--- src/rtl/dvp_camera_emitter_if.sv ---
// DVP emitter bus bundle: the RGB565 pixel stream feeding the emitter, the run controls,
// and the camera-style DVP outputs it drives.
//   master : the emitter side (consumes pixels and controls, drives the DVP bus)
//   slave  : the environment side (supplies pixels and controls, observes the DVP bus)
// Signals:
//   enable     run frames (sampled in IDLE and at frame end)
//   pat_en     select internal test pattern (only honoured when the generator is built)
//   s_pixel    RGB565 input pixel
//   s_valid    input pixel valid
//   s_ready    pixel consumed this cycle
//   vsync      frame sync, active-high
//   href       line valid, active-high
//   data       byte bus, high byte of each pixel first
//   frame_done one-cycle pulse at the end of each frame
//   underflow  sticky: a pixel was needed while s_valid was low
interface dvp_camera_emitter_if;
    logic        enable;
    logic        pat_en;
    logic [15:0] s_pixel;
    logic        s_valid;
    logic        s_ready;
    logic        vsync;
    logic        href;
    logic [7:0]  data;
    logic        frame_done;
    logic        underflow;

    modport master (
        input  enable, pat_en, s_pixel, s_valid,
        output s_ready, vsync, href, data, frame_done, underflow
    );

    modport slave (
        output enable, pat_en, s_pixel, s_valid,
        input  s_ready, vsync, href, data, frame_done, underflow
    );
endinterface

--- src/rtl/dvp_camera_emitter.sv ---
// Camera stand-in: turns an RGB565 pixel stream into DVP vsync/href/data, two bytes per
// pixel, high byte first. Frame timing is free-running; a missing pixel is replaced by
// 16'h0000 and flagged on the sticky underflow output instead of stalling the bus.
//
// Ports:
//   pclk  pixel/byte clock, rising edge
//   rst   asynchronous, active-low reset
//   bus   dvp_camera_emitter_if.master (stream input, enable/pat_en, DVP outputs)
//
// Build option: define DVP_TX_PATTERN_EN to build the internal pattern generator
// (pixel = 16'hF800 + column, selected by pat_en latched at frame start). Without it,
// pat_en is ignored and the stream is always used.
//
// All outputs are registered from the current state, so they lag the FSM by one cycle.
// s_ready is registered from the next state so that it leads the high byte by one cycle.
module dvp_camera_emitter #(
    parameter int unsigned H_ACTIVE  = 640,
    parameter int unsigned V_ACTIVE  = 480,
    parameter int unsigned VSYNC_LEN = 4,
    parameter int unsigned VBP       = 2,
    parameter int unsigned H_BLANK   = 10,
    parameter int unsigned VFP       = 2
) (
    input logic                  pclk,
    input logic                  rst,
    dvp_camera_emitter_if.master bus
);

    localparam int unsigned BytesPerLine = 2 * H_ACTIVE;
    localparam int unsigned Max0   = (VSYNC_LEN > VBP) ? VSYNC_LEN : VBP;
    localparam int unsigned Max1   = (Max0 > BytesPerLine) ? Max0 : BytesPerLine;
    localparam int unsigned Max2   = (Max1 > H_BLANK) ? Max1 : H_BLANK;
    localparam int unsigned CntMax = (Max2 > VFP) ? Max2 : VFP;
    localparam int unsigned CntW   = $clog2(CntMax + 1);
    localparam int unsigned LineW  = $clog2(V_ACTIVE + 1);

    localparam logic [2:0] StIdle   = 3'd0;
    localparam logic [2:0] StVsync  = 3'd1;
    localparam logic [2:0] StVbp    = 3'd2;
    localparam logic [2:0] StActive = 3'd3;
    localparam logic [2:0] StHblank = 3'd4;
    localparam logic [2:0] StVfp    = 3'd5;

    logic [2:0]       state_q, state_d;
    logic [CntW-1:0]  cnt_q, cnt_d;      // per-state cycle counter; byte index in ACTIVE
    logic [LineW-1:0] line_q, line_d;
    logic             pat_q, pat_d;      // pattern selected for the current frame
    logic [15:0]      hold_q, hold_d;    // pixel whose low byte goes out next
    logic             vsync_q, vsync_d;
    logic             href_q, href_d;
    logic [7:0]       data_q, data_d;
    logic             s_ready_q, s_ready_d;
    logic             frame_done_q, frame_done_d;
    logic             underflow_q, underflow_d;

    logic             pat_sel;
    logic [15:0]      src_pixel;

`ifdef DVP_TX_PATTERN_EN
    assign pat_sel   = bus.pat_en;
    // Column index is the byte index halved; identical on every row.
    assign src_pixel = pat_q ? (16'hF800 + 16'(cnt_q >> 1))
                             : ((s_ready_q && bus.s_valid) ? bus.s_pixel : 16'h0000);
`else
    logic unused_pat_en;
    assign unused_pat_en = bus.pat_en;
    assign pat_sel       = 1'b0;
    assign src_pixel     = (s_ready_q && bus.s_valid) ? bus.s_pixel : 16'h0000;
`endif

    // Frame sequencing.
    always_comb begin
        state_d      = state_q;
        cnt_d        = cnt_q;
        line_d       = line_q;
        pat_d        = pat_q;
        frame_done_d = 1'b0;
        unique case (state_q)
            StIdle: begin
                if (bus.enable) begin
                    state_d = StVsync;
                    cnt_d   = '0;
                    pat_d   = pat_sel;
                end
            end
            StVsync: begin
                if (cnt_q == CntW'(VSYNC_LEN - 1)) begin
                    state_d = StVbp;
                    cnt_d   = '0;
                end else begin
                    cnt_d = cnt_q + 1'b1;
                end
            end
            StVbp: begin
                if (cnt_q == CntW'(VBP - 1)) begin
                    state_d = StActive;
                    cnt_d   = '0;
                end else begin
                    cnt_d = cnt_q + 1'b1;
                end
            end
            StActive: begin
                if (cnt_q == CntW'(BytesPerLine - 1)) begin
                    state_d = StHblank;
                    cnt_d   = '0;
                end else begin
                    cnt_d = cnt_q + 1'b1;
                end
            end
            StHblank: begin
                if (cnt_q == CntW'(H_BLANK - 1)) begin
                    cnt_d = '0;
                    if (line_q == LineW'(V_ACTIVE - 1)) begin
                        state_d = StVfp;
                        line_d  = '0;
                    end else begin
                        state_d = StActive;
                        line_d  = line_q + 1'b1;
                    end
                end else begin
                    cnt_d = cnt_q + 1'b1;
                end
            end
            StVfp: begin
                if (cnt_q == CntW'(VFP - 1)) begin
                    frame_done_d = 1'b1;
                    cnt_d        = '0;
                    if (bus.enable) begin
                        state_d = StVsync;
                        pat_d   = pat_sel;
                    end else begin
                        state_d = StIdle;
                    end
                end else begin
                    cnt_d = cnt_q + 1'b1;
                end
            end
            default: begin
                state_d = StIdle;
                cnt_d   = '0;
                line_d  = '0;
            end
        endcase
    end

    // Output and pixel path.
    always_comb begin
        vsync_d     = (state_q == StVsync);
        href_d      = (state_q == StActive);
        data_d      = 8'h00;
        hold_d      = hold_q;
        underflow_d = underflow_q;
        // Ready leads the even byte it feeds by one cycle.
        s_ready_d   = (state_d == StActive) && !cnt_d[0] && !pat_d;
        if (state_q == StActive) begin
            if (!cnt_q[0]) begin
                data_d = src_pixel[15:8];
                hold_d = src_pixel;
                if (s_ready_q && !bus.s_valid) begin
                    underflow_d = 1'b1;
                end
            end else begin
                data_d = hold_q[7:0];
            end
        end
    end

    always_ff @(posedge pclk or negedge rst) begin
        if (!rst) begin
            state_q      <= StIdle;
            cnt_q        <= '0;
            line_q       <= '0;
            pat_q        <= 1'b0;
            hold_q       <= 16'h0000;
            vsync_q      <= 1'b0;
            href_q       <= 1'b0;
            data_q       <= 8'h00;
            s_ready_q    <= 1'b0;
            frame_done_q <= 1'b0;
            underflow_q  <= 1'b0;
        end else begin
            state_q      <= state_d;
            cnt_q        <= cnt_d;
            line_q       <= line_d;
            pat_q        <= pat_d;
            hold_q       <= hold_d;
            vsync_q      <= vsync_d;
            href_q       <= href_d;
            data_q       <= data_d;
            s_ready_q    <= s_ready_d;
            frame_done_q <= frame_done_d;
            underflow_q  <= underflow_d;
        end
    end

    assign bus.vsync      = vsync_q;
    assign bus.href       = href_q;
    assign bus.data       = data_q;
    assign bus.s_ready    = s_ready_q;
    assign bus.frame_done = frame_done_q;
    assign bus.underflow  = underflow_q;

endmodule

--- src/flat_wrapper.sv ---
// flat-port wrapper written by rule: the top's interface ports become plain ports
module dvp_camera_emitter_flat 
#(
    parameter int unsigned H_ACTIVE  = 640,
    parameter int unsigned V_ACTIVE  = 480,
    parameter int unsigned VSYNC_LEN = 4,
    parameter int unsigned VBP       = 2,
    parameter int unsigned H_BLANK   = 10,
    parameter int unsigned VFP       = 2
)
  (pclk, rst, bus_enable, bus_pat_en, bus_s_pixel, bus_s_valid, bus_s_ready, bus_vsync, bus_href, bus_data, bus_frame_done, bus_underflow);
  dvp_camera_emitter_if bus_i ();
  input logic pclk;
  input logic rst;
  input wire logic [$bits(bus_i.enable)-1:0] bus_enable;
  input wire logic [$bits(bus_i.pat_en)-1:0] bus_pat_en;
  input wire logic [$bits(bus_i.s_pixel)-1:0] bus_s_pixel;
  input wire logic [$bits(bus_i.s_valid)-1:0] bus_s_valid;
  output wire logic [$bits(bus_i.s_ready)-1:0] bus_s_ready;
  output wire logic [$bits(bus_i.vsync)-1:0] bus_vsync;
  output wire logic [$bits(bus_i.href)-1:0] bus_href;
  output wire logic [$bits(bus_i.data)-1:0] bus_data;
  output wire logic [$bits(bus_i.frame_done)-1:0] bus_frame_done;
  output wire logic [$bits(bus_i.underflow)-1:0] bus_underflow;
  assign bus_i.enable = bus_enable;
  assign bus_i.pat_en = bus_pat_en;
  assign bus_i.s_pixel = bus_s_pixel;
  assign bus_i.s_valid = bus_s_valid;
  assign bus_s_ready = bus_i.s_ready;
  assign bus_vsync = bus_i.vsync;
  assign bus_href = bus_i.href;
  assign bus_data = bus_i.data;
  assign bus_frame_done = bus_i.frame_done;
  assign bus_underflow = bus_i.underflow;
  dvp_camera_emitter #(.H_ACTIVE(H_ACTIVE), .V_ACTIVE(V_ACTIVE), .VSYNC_LEN(VSYNC_LEN), .VBP(VBP), .H_BLANK(H_BLANK), .VFP(VFP)) u_core (.pclk(pclk), .rst(rst), .bus(bus_i));
endmodule
--- config.mk ---
export PLATFORM = ihp-sg13g2
export DESIGN_NAME = dvp_camera_emitter_flat
export DESIGN_NICKNAME = d
export VERILOG_FILES = /design/src/rtl/dvp_camera_emitter_if.sv /design/src/rtl/dvp_camera_emitter.sv /design/src/flat_wrapper.sv
export SDC_FILE = /design/constraint.sdc
export NUM_CORES = 1
export LEC_CHECK = 0
export BUFFER_PORTS_ARGS = -buffer_cell sg13g2_buf_1
export CAP_MARGIN = 30
export CORE_MARGIN = 20
export CORE_UTILIZATION = 45
export CTS_CLUSTER_DIAMETER = 30
export DETAILED_ROUTE_END_ITERATION = 7
export PLACE_DENSITY_LB_ADDON = 0.12
export SLEW_MARGIN = 20
export SYNTH_ARGS = -nofsm -noshare
export SYNTH_HDL_FRONTEND = slang
export SYNTH_SLANG_ARGS = --single-unit
--- constraint.sdc ---
create_clock -name pclk -period 1 [get_ports pclk]
set_input_delay 0.25 -clock pclk [delete_from_list [all_inputs] [get_ports pclk]]
set_output_delay 0.25 -clock pclk [all_outputs]
set_load 0.005 [all_outputs]
==> results of run 1 <==
==> layout make-up <==
cell class                 count  area share
clock buffer                  12     0.02648
clock inverter                 3    0.002837
inverter                      10    0.009458
multi-input combinational    204      0.3613
sequential                    45      0.3862
timing repair buffer         145      0.2137
==> worst max path at each step <==
stage                    endpoint  slack (ps)  cells past startpoint
2_1_floorplan  u_core.bus.s_ready         -30                      5
3_3_place_gp     u_core.line_q[1]        -160                      6
3_5_place_dp     u_core.cnt_q[10]        -170                      7
4_1_cts          u_core.line_q[1]        -160                      6
5_1_grt        u_core.bus.s_ready        -260                      7
6_report       u_core.bus.s_ready        -200                      7
==> flip-flops by register name (all words and copies together), names as in the netlist, 3 cells and up <==
signal,cells
u_core.cnt_q,11
u_core.line_q,9
u_core.bus.data,8
u_core.hold_q,8
u_core.state_q,3
==> cells in the mapped netlist (2+ instances only) <==
library cell / instances / area [sq um]
a21o_1: 4 / 50.80
a21oi_1: 14 / 127.0
a221oi_1: 2 / 29.03
a22oi_1: 11 / 119.3
and2_1: 4 / 36.29
buf_1: 7 / 50.80
buf_2: 3 / 27.22
dfrbpq_1: 45 / 2204
inv_1: 10 / 54.43
mux2_1: 3 / 54.43
nand2_1: 38 / 275.8
nand2_2: 3 / 32.66
nand2b_1: 4 / 36.29
nand3_1: 11 / 99.79
nand3b_1: 2 / 25.40
nand4_1: 7 / 76.20
nor2_1: 28 / 203.2
nor2b_1: 14 / 127.0
nor3_1: 10 / 90.72
nor4_1: 5 / 54.43
nor4_2: 3 / 65.32
o21ai_1: 27 / 244.9
or2_1: 3 / 27.22
xnor2_1: 4 / 58.06
xor2_1: 3 / 43.55
==> metrics by stage <==
step / cells / utilization / area [sq um] / setup TNS (ps) / hold slack, ps
after detailed placement: 391 / 0.5724 / 5271 / -3664 / 273.0
after global routing: 419 / 0.6250 / 5755 / -4916 / 162.0
after global placement: 391 / 0.5724 / 5271 / -3129 / 269.7
final: 419 / 0.6250 / 5755 / -2742 / 188.4
after floorplan: 270 / - / 4358 / -63.80 / 262.8
after CTS: 417 / 0.6144 / 5657 / -2175 / 167.0
==> layer usage <==
layer	vias to the layer above	wire length, um	global-route usage	part of all wire
Metal4	0	179	0	0.021
Metal5	-	0	0	0
Metal3	40	3869	0.1010	0.45
Metal2	1013	4596	0.1599	0.53
Metal1	1272	-	-	-
==> cell families after synthesis <==
kind of cell / count (synthesis)
buffers and inverters: 21
multiplexers: 3
AND/OR/NAND/NOR: 136
AO/OA/AOI/OAI: 58
flip-flops: 45
XOR/XNOR: 7
==> tightest hold or removal path, stage by stage <==
cell and delay (ps):
buf_1 50, nand2_1 30, o21ai_1 50
==> report_power, final <==
| part | switching [mW] | total (mW) | internal (mW) |
|---|---|---|---|
| clock network | 0.423 | 0.797 | 0.374 |
| registers | 0.0280 | 2.45 | 2.42 |
| logic | 0.102 | 0.203 | 0.101 |
==> timing repair <==
item	CTS	global route
endpoints found under the setup margin	38	43
resized for setup	30	18
setup buffers	11	5
pin swaps	29	29
==> summary.md, run 1 <==
| Metric | Value |
|---|---|
| Syn Inst Count | 270 |
| Layout fillers | 492 |
| Setup-failing EPs final | 24 |
| CTS tree | built |
| Detailed Route WL | slightly below 9 mm |
| Worst Setup Start Kind | flop |
| Hold Path Depth | 3 |
| CTS Buf Count | 9 |
| Vias per inst | about 5.5 |
| Pre-CTS WS | -168.4 ps |
| Predominant post-synthesis flop cell | dfrbpq_1 |
| Starting Density | 0.4664 |
| Vias | 2325 |
| Synth Area per Inst | 15.91 sq um |
| Synth unique cells | 30 |
| Warnings, synthesis | 1 |
| Worst Hold Class | input pin to flop |
| Row count | 25 |
| Die area | approximately 19000 sq um |
| Simple-Gate Fraction of Synth Area | 0.2810 |
| First-pass GRT wire length | 13.87 mm |
| Static Leak | ~240 nW |
| Worst-Margin Slew | 209.9 ps |
| Skew-Pair Late Insertion Delay | 230 ps |
| Clk sink count | 45 |
| Clk slew on worst S/H paths | approximately 50 ps |
| Syn nets | 291 |
| Outcome | complete, but fails checks |
| Final hold violations | 0 |
| Multiplexer share of the synthesized area | 0.01268 |
| Most frequent cells in the layout | 112 x buf_1, 36 x nand2_1, 35 x dfrbpq_1, 27 x o21ai_1, 27 x buf_2 |
| Clock Path Buffers | 2 |
| Slew HR | 0.9163 |
| Largest net degree at the start of global routing | 9 |
| Largest family of logic cells by synthesized area | simple AND/OR/NAND/NOR gates |
| Critical Path AT | 1290 ps |
| Worst-path cell chain | nor4_2 > nand2_1 > buf_2 > buf_1 > nor2_2 > a22oi_1 > a221oi_1 |
| Die Ht | about 140 um |
| Max Slew Vio Count | 0 |
| Detailed Place HPWL | 6.514 mm |
| Port bufs | 32 |
| Ant. Diodes | 0 |
| Critical path launch point | u_core.cnt_q[2] |
| Initial antenna violation count | 0 |
| Fmax | 0.8339 GHz |
| Worst setup margin | -199.1 ps |
| Min cycle time layout | 1199 ps |
| Critical Path End Type | flop |
| CP peak stage delay | 220 ps |
| WS Path Type | flop to flop |
| Max-cap violations | 0 |
| Compound-Gate Fraction of Synth Area | 0.1330 |
| Critical-path top delay cell | nor4_2 |
| Register area | 2223 sq um |
| # Taps | 0 |
| Hold Path Sink | u_core.hold_q[3] |
| DR WL/cell | 20.63 um |
| Failing checks | negative setup slack |
| Area of the mapped netlist | 4295 sq um |
| Area grow syn2layout | 34.01% |
| Clock skew | around 5.7 ps |
| Tcrit/Tclk final | 1.199 |
| H-tree levels | 3 |
| RD Place Congestion | 0.5285 |
| IO Count | 34 |
| R2r endpoint | u_core.bus.s_ready |
| Core Footprint | between 9000 and 10000 sq um |
| Iteration-0 DRC count of the detailed router | 150 |
| Final nets | 436 |
| Peak supply drop | 8.763 mV |
| Cell family with most CP delay | simple AND/OR/NAND/NOR gates |
| Multi-input logic area | 2079 sq um |
| WP data required | approximately 1100 ps |
| DRC errors left | 0 |
| Fraction of layout cells with a size suffix above 1 | 0.2100 |
| Xor and xnor area share after synthesis | 0.02366 |
| Grt ovf | 0 |
| Most common cell after layout, fill and taps aside | buf_1 |
| Worst r2r src | u_core.cnt_q[2] |
| Seq cells post-synth | 45 |
| CP max FO | 3 |
| Total GRT Usage | 0.06347 |
| DRT antenna net count | 0 |
| Worst R2R Setup Slack | -200 ps |
| Hold_buf cts | 0 |
| Total power | ~3.5 mW |
| Seq/Total Area, Yosys | 0.5134 |
| CP bufs+invs | 2 |
| Max-fanout violation count | 0 |
| Root Buffer | buf_4 |
| Min-delay src | bus_s_pixel[3] |
| Pre-antenna DRT Iters | 4 |
| RSZ-0062 raised after global routing | true |
| Vias in the first global route | 2337 |
| R2R cell count | 7 |
| Cell area power density | about 600 nW/um^2 |
| DIE WIDTH | ~140 um |
(Power assumes the default switching activity.)
==> run 2: changes to the inputs <==
--- a/config.mk
+++ b/config.mk
@@ -5,13 +5,13 @@
 export SDC_FILE = /design/constraint.sdc
 export NUM_CORES = 1
 export LEC_CHECK = 0
-export BUFFER_PORTS_ARGS = -buffer_cell sg13g2_buf_1
 export CAP_MARGIN = 30
 export CORE_MARGIN = 20
 export CORE_UTILIZATION = 45
 export CTS_CLUSTER_DIAMETER = 30
 export DETAILED_ROUTE_END_ITERATION = 7
-export PLACE_DENSITY_LB_ADDON = 0.12
+export DONT_BUFFER_PORTS = 1
+export PLACE_DENSITY = 0.73
 export SLEW_MARGIN = 20
 export SYNTH_ARGS = -nofsm -noshare
 export SYNTH_HDL_FRONTEND = slang
==> constraint.sdc (replaced) <==
create_clock -name pclk -period 1.2 [get_ports pclk]
set_input_delay 0.3 -clock pclk [delete_from_list [all_inputs] [get_ports pclk]]
set_output_delay 0.3 -clock pclk [all_outputs]
set_load 0.005 [all_outputs]
==> summary.md, run 2 (same netlist as run 1, synthesis figures left out) <==
| Metric | Value |
|---|---|
| Row count | 25 |
| WS Path Type | flop to flop |
| First-pass GRT wire length | approximately 12 mm |
| Critical Path End Type | flop |
| Outcome | completed |
| Area grow syn2layout | 11.15% |
| Largest net degree at the start of global routing | 46 |
| Grt ovf | 0 |
| Fin area | 4774 sq um |
| Layout fillers | 542 |
| Ant. Diodes | 0 |
| Highest metal used | Metal4 |
| Detailed Place HPWL | 5.551 mm |
| Crit-path most repeated cell | a21o_1 |
| Worst-Margin Slew | about 220 ps |
| Hold_buf cts | 0 |
| Worst Hold Class | input pin to async pin |
| Max-cap violations | 0 |
| Setup Total Neg Slack | 0 ps |
| Starting Density | 0.4664 |
| Tcrit/Tclk final | 0.9516 |
| RD Place Congestion | 0.5399 |
| Critical-path top delay cell | dfrbpq_2 |
| Cell area power density | 580.1 nW/um^2 |
| Fraction of layout cells with a size suffix above 1 | 0.1321 |
| Pre-antenna DRT Iters | 4 |
| Largest registers | u_core.cnt_q x11, u_core.line_q x9 |
| Final nets | about 340 |
| Final hold violations | 0 |
| Worst-path cell chain | nor2b_2 > nand4_1 > a21o_1 > buf_1 > nor4_1 > a21o_1 |
| Clock skew | 5.469 ps |
| Port bufs | 0 |
| CTS Buf Count | 9 |
| R2r endpoint | u_core.line_q[1] |
| CP max FO | 7 |
| WP data required | 1310 ps |
| Clock Path Buffers | 2 |
| Top reg by flops | u_core.cnt_q |
| WL Metal2 | ~4.0 mm |
| RSZ-0062 raised after global routing | true |
| Vias | ~2000 |
| Iteration-0 DRC count of the detailed router | 186 |
| Vias in the first global route | 1920 |
| Clk slew on worst S/H paths | 50 ps |
| Vias per inst | 6.358 |
| Util after Layout | 0.5184 |
| DR WL/cell | between 20 and 25 um |
| Die Ht | 137.7 um |
| DRT antenna net count | 0 |
| Most common cell after layout, fill and taps aside | nand2_1 |
| Detailed Route WL | 7.624 mm |
| Peak supply drop | 7.151 mV |
| Static Leak | approximately 290 nW |
| R2R cell count | 6 |
| Core Footprint | between 9000 and 10000 sq um |
| Critical Path AT | 1260 ps |
| Max-fanout violation count | 0 |
| Slew HR | 0.9128 |
| CP peak stage delay | 210 ps |
| Initial antenna violation count | 0 |
| WL Metal3 | 3.433 mm |
| H-tree levels | 3 |
| CTS tree | built |
| Skew-Pair Late Insertion Delay | approximately 230 ps |
| # Taps | 0 |
| Metal4 routed WL | 240 um |
| Root Buffer | buf_4 |
| Worst Setup Start Kind | flop |
| Final hold slack | 167.8 ps |
| Clk sink count | 45 |
| Worst R2R Setup Slack | 60 ps |
| DRC errors left | 0 |
| Max Slew Vio Count | 0 |
| Die area | roughly 19000 sq um |
| IO Count | 34 |
| Most frequent cells in the layout | 38 x nand2_1, 37 x buf_1, 35 x dfrbpq_1, 27 x o21ai_1, 26 x nor2_1 |
| Placement Cell Area | 4458 sq um |
| Total GRT Usage | 0.05492 |
| DIE WIDTH | 137.7 um |
| Largest register FFs | 11 |
| Setup-failing EPs final | 0 |
| Fmax | just under 0.9 GHz |
| Worst r2r src | u_core.cnt_q[0] |
| Min cycle time layout | 1142 ps |
## run 2: metal layers
layer / track usage / vias to the layer above
Metal1: - / 1070
Metal2: 0.1373 / 913
Metal3: 0.08821 / 39
Metal4: 0 / 0
Metal5: 0 / -
## run 2: layout make-up
class | count | area (sq um) | share of cell area
inverters | 10 | 54.43 | 0.01140
multi-input cells | 204 | 1965 | 0.4116
repair buffers | 47 | 384.7 | 0.08058
clock inverters | 3 | 16.33 | 0.003421
clock buffers | 9 | 130.6 | 0.02737
flip-flops and latches | 45 | 2223 | 0.4656
## run 2: stage by stage
| step | setup slack, ps | std cells | power, mW |
|---|---|---|---|
| 3_3_place_gp | 55.08 | 293 | 2.156 |
| 6_report | 58.07 | 318 | 2.769 |
| 3_5_place_dp | 41.39 | 293 | 2.162 |
| 4_1_cts | 24.94 | 305 | 2.776 |
| 5_1_grt | -25.81 | 318 | 2.863 |
| 2_1_floorplan | 117.8 | 270 | 2.127 |
## run 2: power breakdown
group,internal (mW),switching [mW]
clock,0.283,0.328
combinational,0.0593,0.0512
sequential,2.02,0.0268
## run 2: worst max path at each step
stage                         start                 end  slack, ps  depth (start not counted)
global placement    u_core.cnt_q[7]    u_core.line_q[2]         60                          6
CTS                 u_core.cnt_q[6]    u_core.line_q[2]         20                          6
finish              u_core.cnt_q[0]    u_core.line_q[1]         60                          6
global route        u_core.cnt_q[6]    u_core.line_q[8]        -30                          6
detailed placement  u_core.cnt_q[6]    u_core.line_q[4]         40                          6
floorplan           u_core.cnt_q[8]  u_core.bus.s_ready        120                          5
## run 2: what timing repair did
action | 4_1_cts | 5_1_grt
setup endpoints to repair | 0 | 15
setup buffers | 0 | 13
resized for setup | 0 | 18
## run 2: critical path, delay by kind of cell, from the launching register on
| family | cells | cell delay [ps] |
|---|---|---|
| buffers and inverters | 1 | 80 |
| AO/OA/AOI/OAI | 2 | 280 |
| AND/OR/NAND/NOR | 3 | 460 |
| flip-flops | 1 | 210 |
==> run 3: changes to the inputs <==
--- a/config.mk
+++ b/config.mk
@@ -6,12 +6,11 @@
 export NUM_CORES = 1
 export LEC_CHECK = 0
 export CAP_MARGIN = 30
-export CORE_MARGIN = 20
+export CORE_MARGIN = 25
 export CORE_UTILIZATION = 45
 export CTS_CLUSTER_DIAMETER = 30
 export DETAILED_ROUTE_END_ITERATION = 7
 export DONT_BUFFER_PORTS = 1
-export PLACE_DENSITY = 0.73
 export SLEW_MARGIN = 20
 export SYNTH_ARGS = -nofsm -noshare
 export SYNTH_HDL_FRONTEND = slang
==> summary.md, run 3 (same netlist as run 1, synthesis figures left out) <==
| Metric | Value |
|---|---|
| Ant. Diodes | 0 |
| Most frequent cells in the layout | 45 x buf_1, 39 x dfrbpq_1, 36 x nand2_1, 27 x o21ai_1, 26 x nor2_1 |
| Vias per inst | 6.308 |
| Comb pwr share | 0.044 |
| Psw | between 400 and 500 uW |
| Worst setup margin | about 20 ps |
| Tcrit/Tclk final | 0.9834 |
| Metal4 routed WL | 347 um |
| Critical-path top delay cell | dfrbpq_2 |
| First-pass GRT wire length | 12.63 mm |
| Worst Hold Class | input pin to async pin |
| Pre-antenna DRT Iters | 4 |
| R2R cell count | 7 |
| RD Place Congestion | 0.4949 |
| Flop pwr share | 0.734 |
| H-tree levels | 3 |
| Die Ht | 147.7 um |
| Fraction of layout cells with a size suffix above 1 | 0.1480 |
| Largest register FFs | 11 |
| Worst r2r src | u_core.cnt_q[0] |
| Largest registers | u_core.cnt_q x11, u_core.line_q x9 |
| Clk slew on worst S/H paths | approximately 50 ps |
| Worst-path cell chain | buf_8 > nand3_1 > buf_1 > nor4_2 > nand3_1 > xnor2_1 > nor3_1 |
| Total GRT Usage | 0.05169 |
| Initial antenna violation count | 0 |
| Critical Path End Type | flop |
| Pre-CTS WS | roughly 11 ps |
| Worst-Margin Slew | 214.2 ps |
| WS Path Type | flop to flop |
| Skew-Pair Late Insertion Delay | 230 ps |
| Root Buffer | buf_4 |
| Grt ovf | 0 |
| Clock skew | around 9.4 ps |
| Internal | 2.364 mW |
| IO Count | 34 |
| Vias in the first global route | between 2000 and 2500 |
| Min cycle time layout | 1180 ps |
| Sw Ratio | 0.1490 |
| Max Slew Vio Count | 0 |
| Final nets | between 300 and 400 |
| Area grow syn2layout | 14.74% |
| Detailed Route WL | 8.330 mm |
| CP bufs+invs | 2 |
| Placed cells | 310 |
| WL Metal2 | around 4.2 mm |
| Util after Layout | 0.5378 |
| Clock power share | 0.222 |
| Starting Density | 0.4687 |
| R2r endpoint | u_core.cnt_q[10] |
| RSZ-0062 raised after global routing | true |
| CP peak stage delay | 210 ps |
| Crit-path most repeated cell | nand3_1 |
| Peak supply drop | 4.689 mV |
| Clock Path Buffers | 2 |
| CTS Buf Count | 9 |
| DR WL/cell | 25.17 um |
| Detailed Place HPWL | 6.024 mm |
| Layout Cells excl Fill | about 330 |
| DRT antenna net count | 0 |
| # Taps | 0 |
| CP max FO | 4 |
| Fmax | 0.8474 GHz |
| Cell family with most CP delay | simple AND/OR/NAND/NOR gates |
| Largest net degree at the start of global routing | 46 |
| WL Metal3 | 3.734 mm |
| CTS tree | built |
| Row count | 25 |
| Max-fanout violation count | 0 |
| Final hold violations | 0 |
| DRC errors left | 0 |
| Die area | 21810 sq um |
| Clk sink count | 45 |
| Critical Path AT | approximately 1300 ps |
| Outcome | completed |
| Vias | 2088 |
| Port bufs | 0 |
| Worst Setup Start Kind | flop |
| Most common cell after layout, fill and taps aside | buf_1 |
| Top reg by flops | u_core.cnt_q |
| Max-cap violations | 0 |
| Iteration-0 DRC count of the detailed router | 163 |
| Static Leak | around 280 nW |
| DIE WIDTH | between 100 and 150 um |
| Slew HR | 0.9146 |
| Worst R2R Setup Slack | 20 ps |
| Cell area power density | 563.8 nW/um^2 |
| WP data required | 1310 ps |
| Setup-failing EPs final | 0 |
| Core Footprint | 9163 sq um |
run 3: cell types whose count changed in the layout (fill, tap and decap cells not counted), sizes merged:
cell / before / now
buf: 56 / 69
run 3: through the flow:
step | hold WS (ps) | setup TNS (ps) | instance area (sq um) | power [mW]
2_1_floorplan | 262.8 | 0 | 4295 | 2.127
3_3_place_gp | 275.4 | 0 | 4609 | 2.162
3_5_place_dp | 277.1 | 0 | 4609 | 2.165
4_1_cts | 153.5 | 0 | 4757 | 2.774
5_1_grt | 146.4 | -508.2 | 4928 | 2.865
6_report | 165.9 | 0 | 4928 | 2.778
run 3: power by group through the flow:
stage	clock, mW	sequential (mW)	combinational (mW)
2_1_floorplan	0	2.07	0.0620
3_3_place_gp	0	2.06	0.104
3_5_place_dp	0	2.06	0.106
4_1_cts	0.634	2.03	0.106
5_1_grt	0.691	2.04	0.136
6_report	0.617	2.04	0.123
run 3: repair_timing:
action                                  in CTS  in global routing
pin swaps                                    1                 17
hold buffers                                 0                  0
setup buffers                                0                  9
resized for setup                            1                 24
hold endpoints to repair                     0                  0
gates cloned                                 0                  0
endpoints found under the setup margin       2                 27
run 3: cell type report:
cell class,instances,area (sq um)
Multi-Input combinational cell,204,1994
Inverter,10,54.43
Clock inverter,3,16.33
Sequential cell,45,2215
Fill cell,550,4235
Clock buffer,9,130.6
Timing Repair Buffer,60,517.1
run 3: worst max path at each step:
stage | startpoint | endpoint | cells past startpoint
after floorplan | u_core.cnt_q[8] | u_core.bus.s_ready | 5
after global placement | u_core.cnt_q[5] | u_core.line_q[6] | 7
after detailed placement | u_core.cnt_q[5] | u_core.line_q[1] | 5
after CTS | u_core.cnt_q[0] | u_core.bus.s_ready | 6
after global routing | u_core.cnt_q[10] | u_core.line_q[6] | 7
final | u_core.cnt_q[0] | u_core.cnt_q[10] | 7
run 3: routing by layer:
metal / global-route usage / vias to the layer above / share of wire
Metal4: 0 / 0 / 0.042
Metal3: 0.08966 / 65 / 0.45
Metal5: 0 / - / 0
Metal1: - / 1095 / -
Metal2: 0.1202 / 928 / 0.51
run 3: worst reg2reg max path, stage by stage (launching register included):
cell,delay (ps)
dfrbpq_2,210
buf_8,80
nand3_1,150
buf_1,120
nor4_2,150
nand3_1,140
xnor2_1,140
nor3_1,80
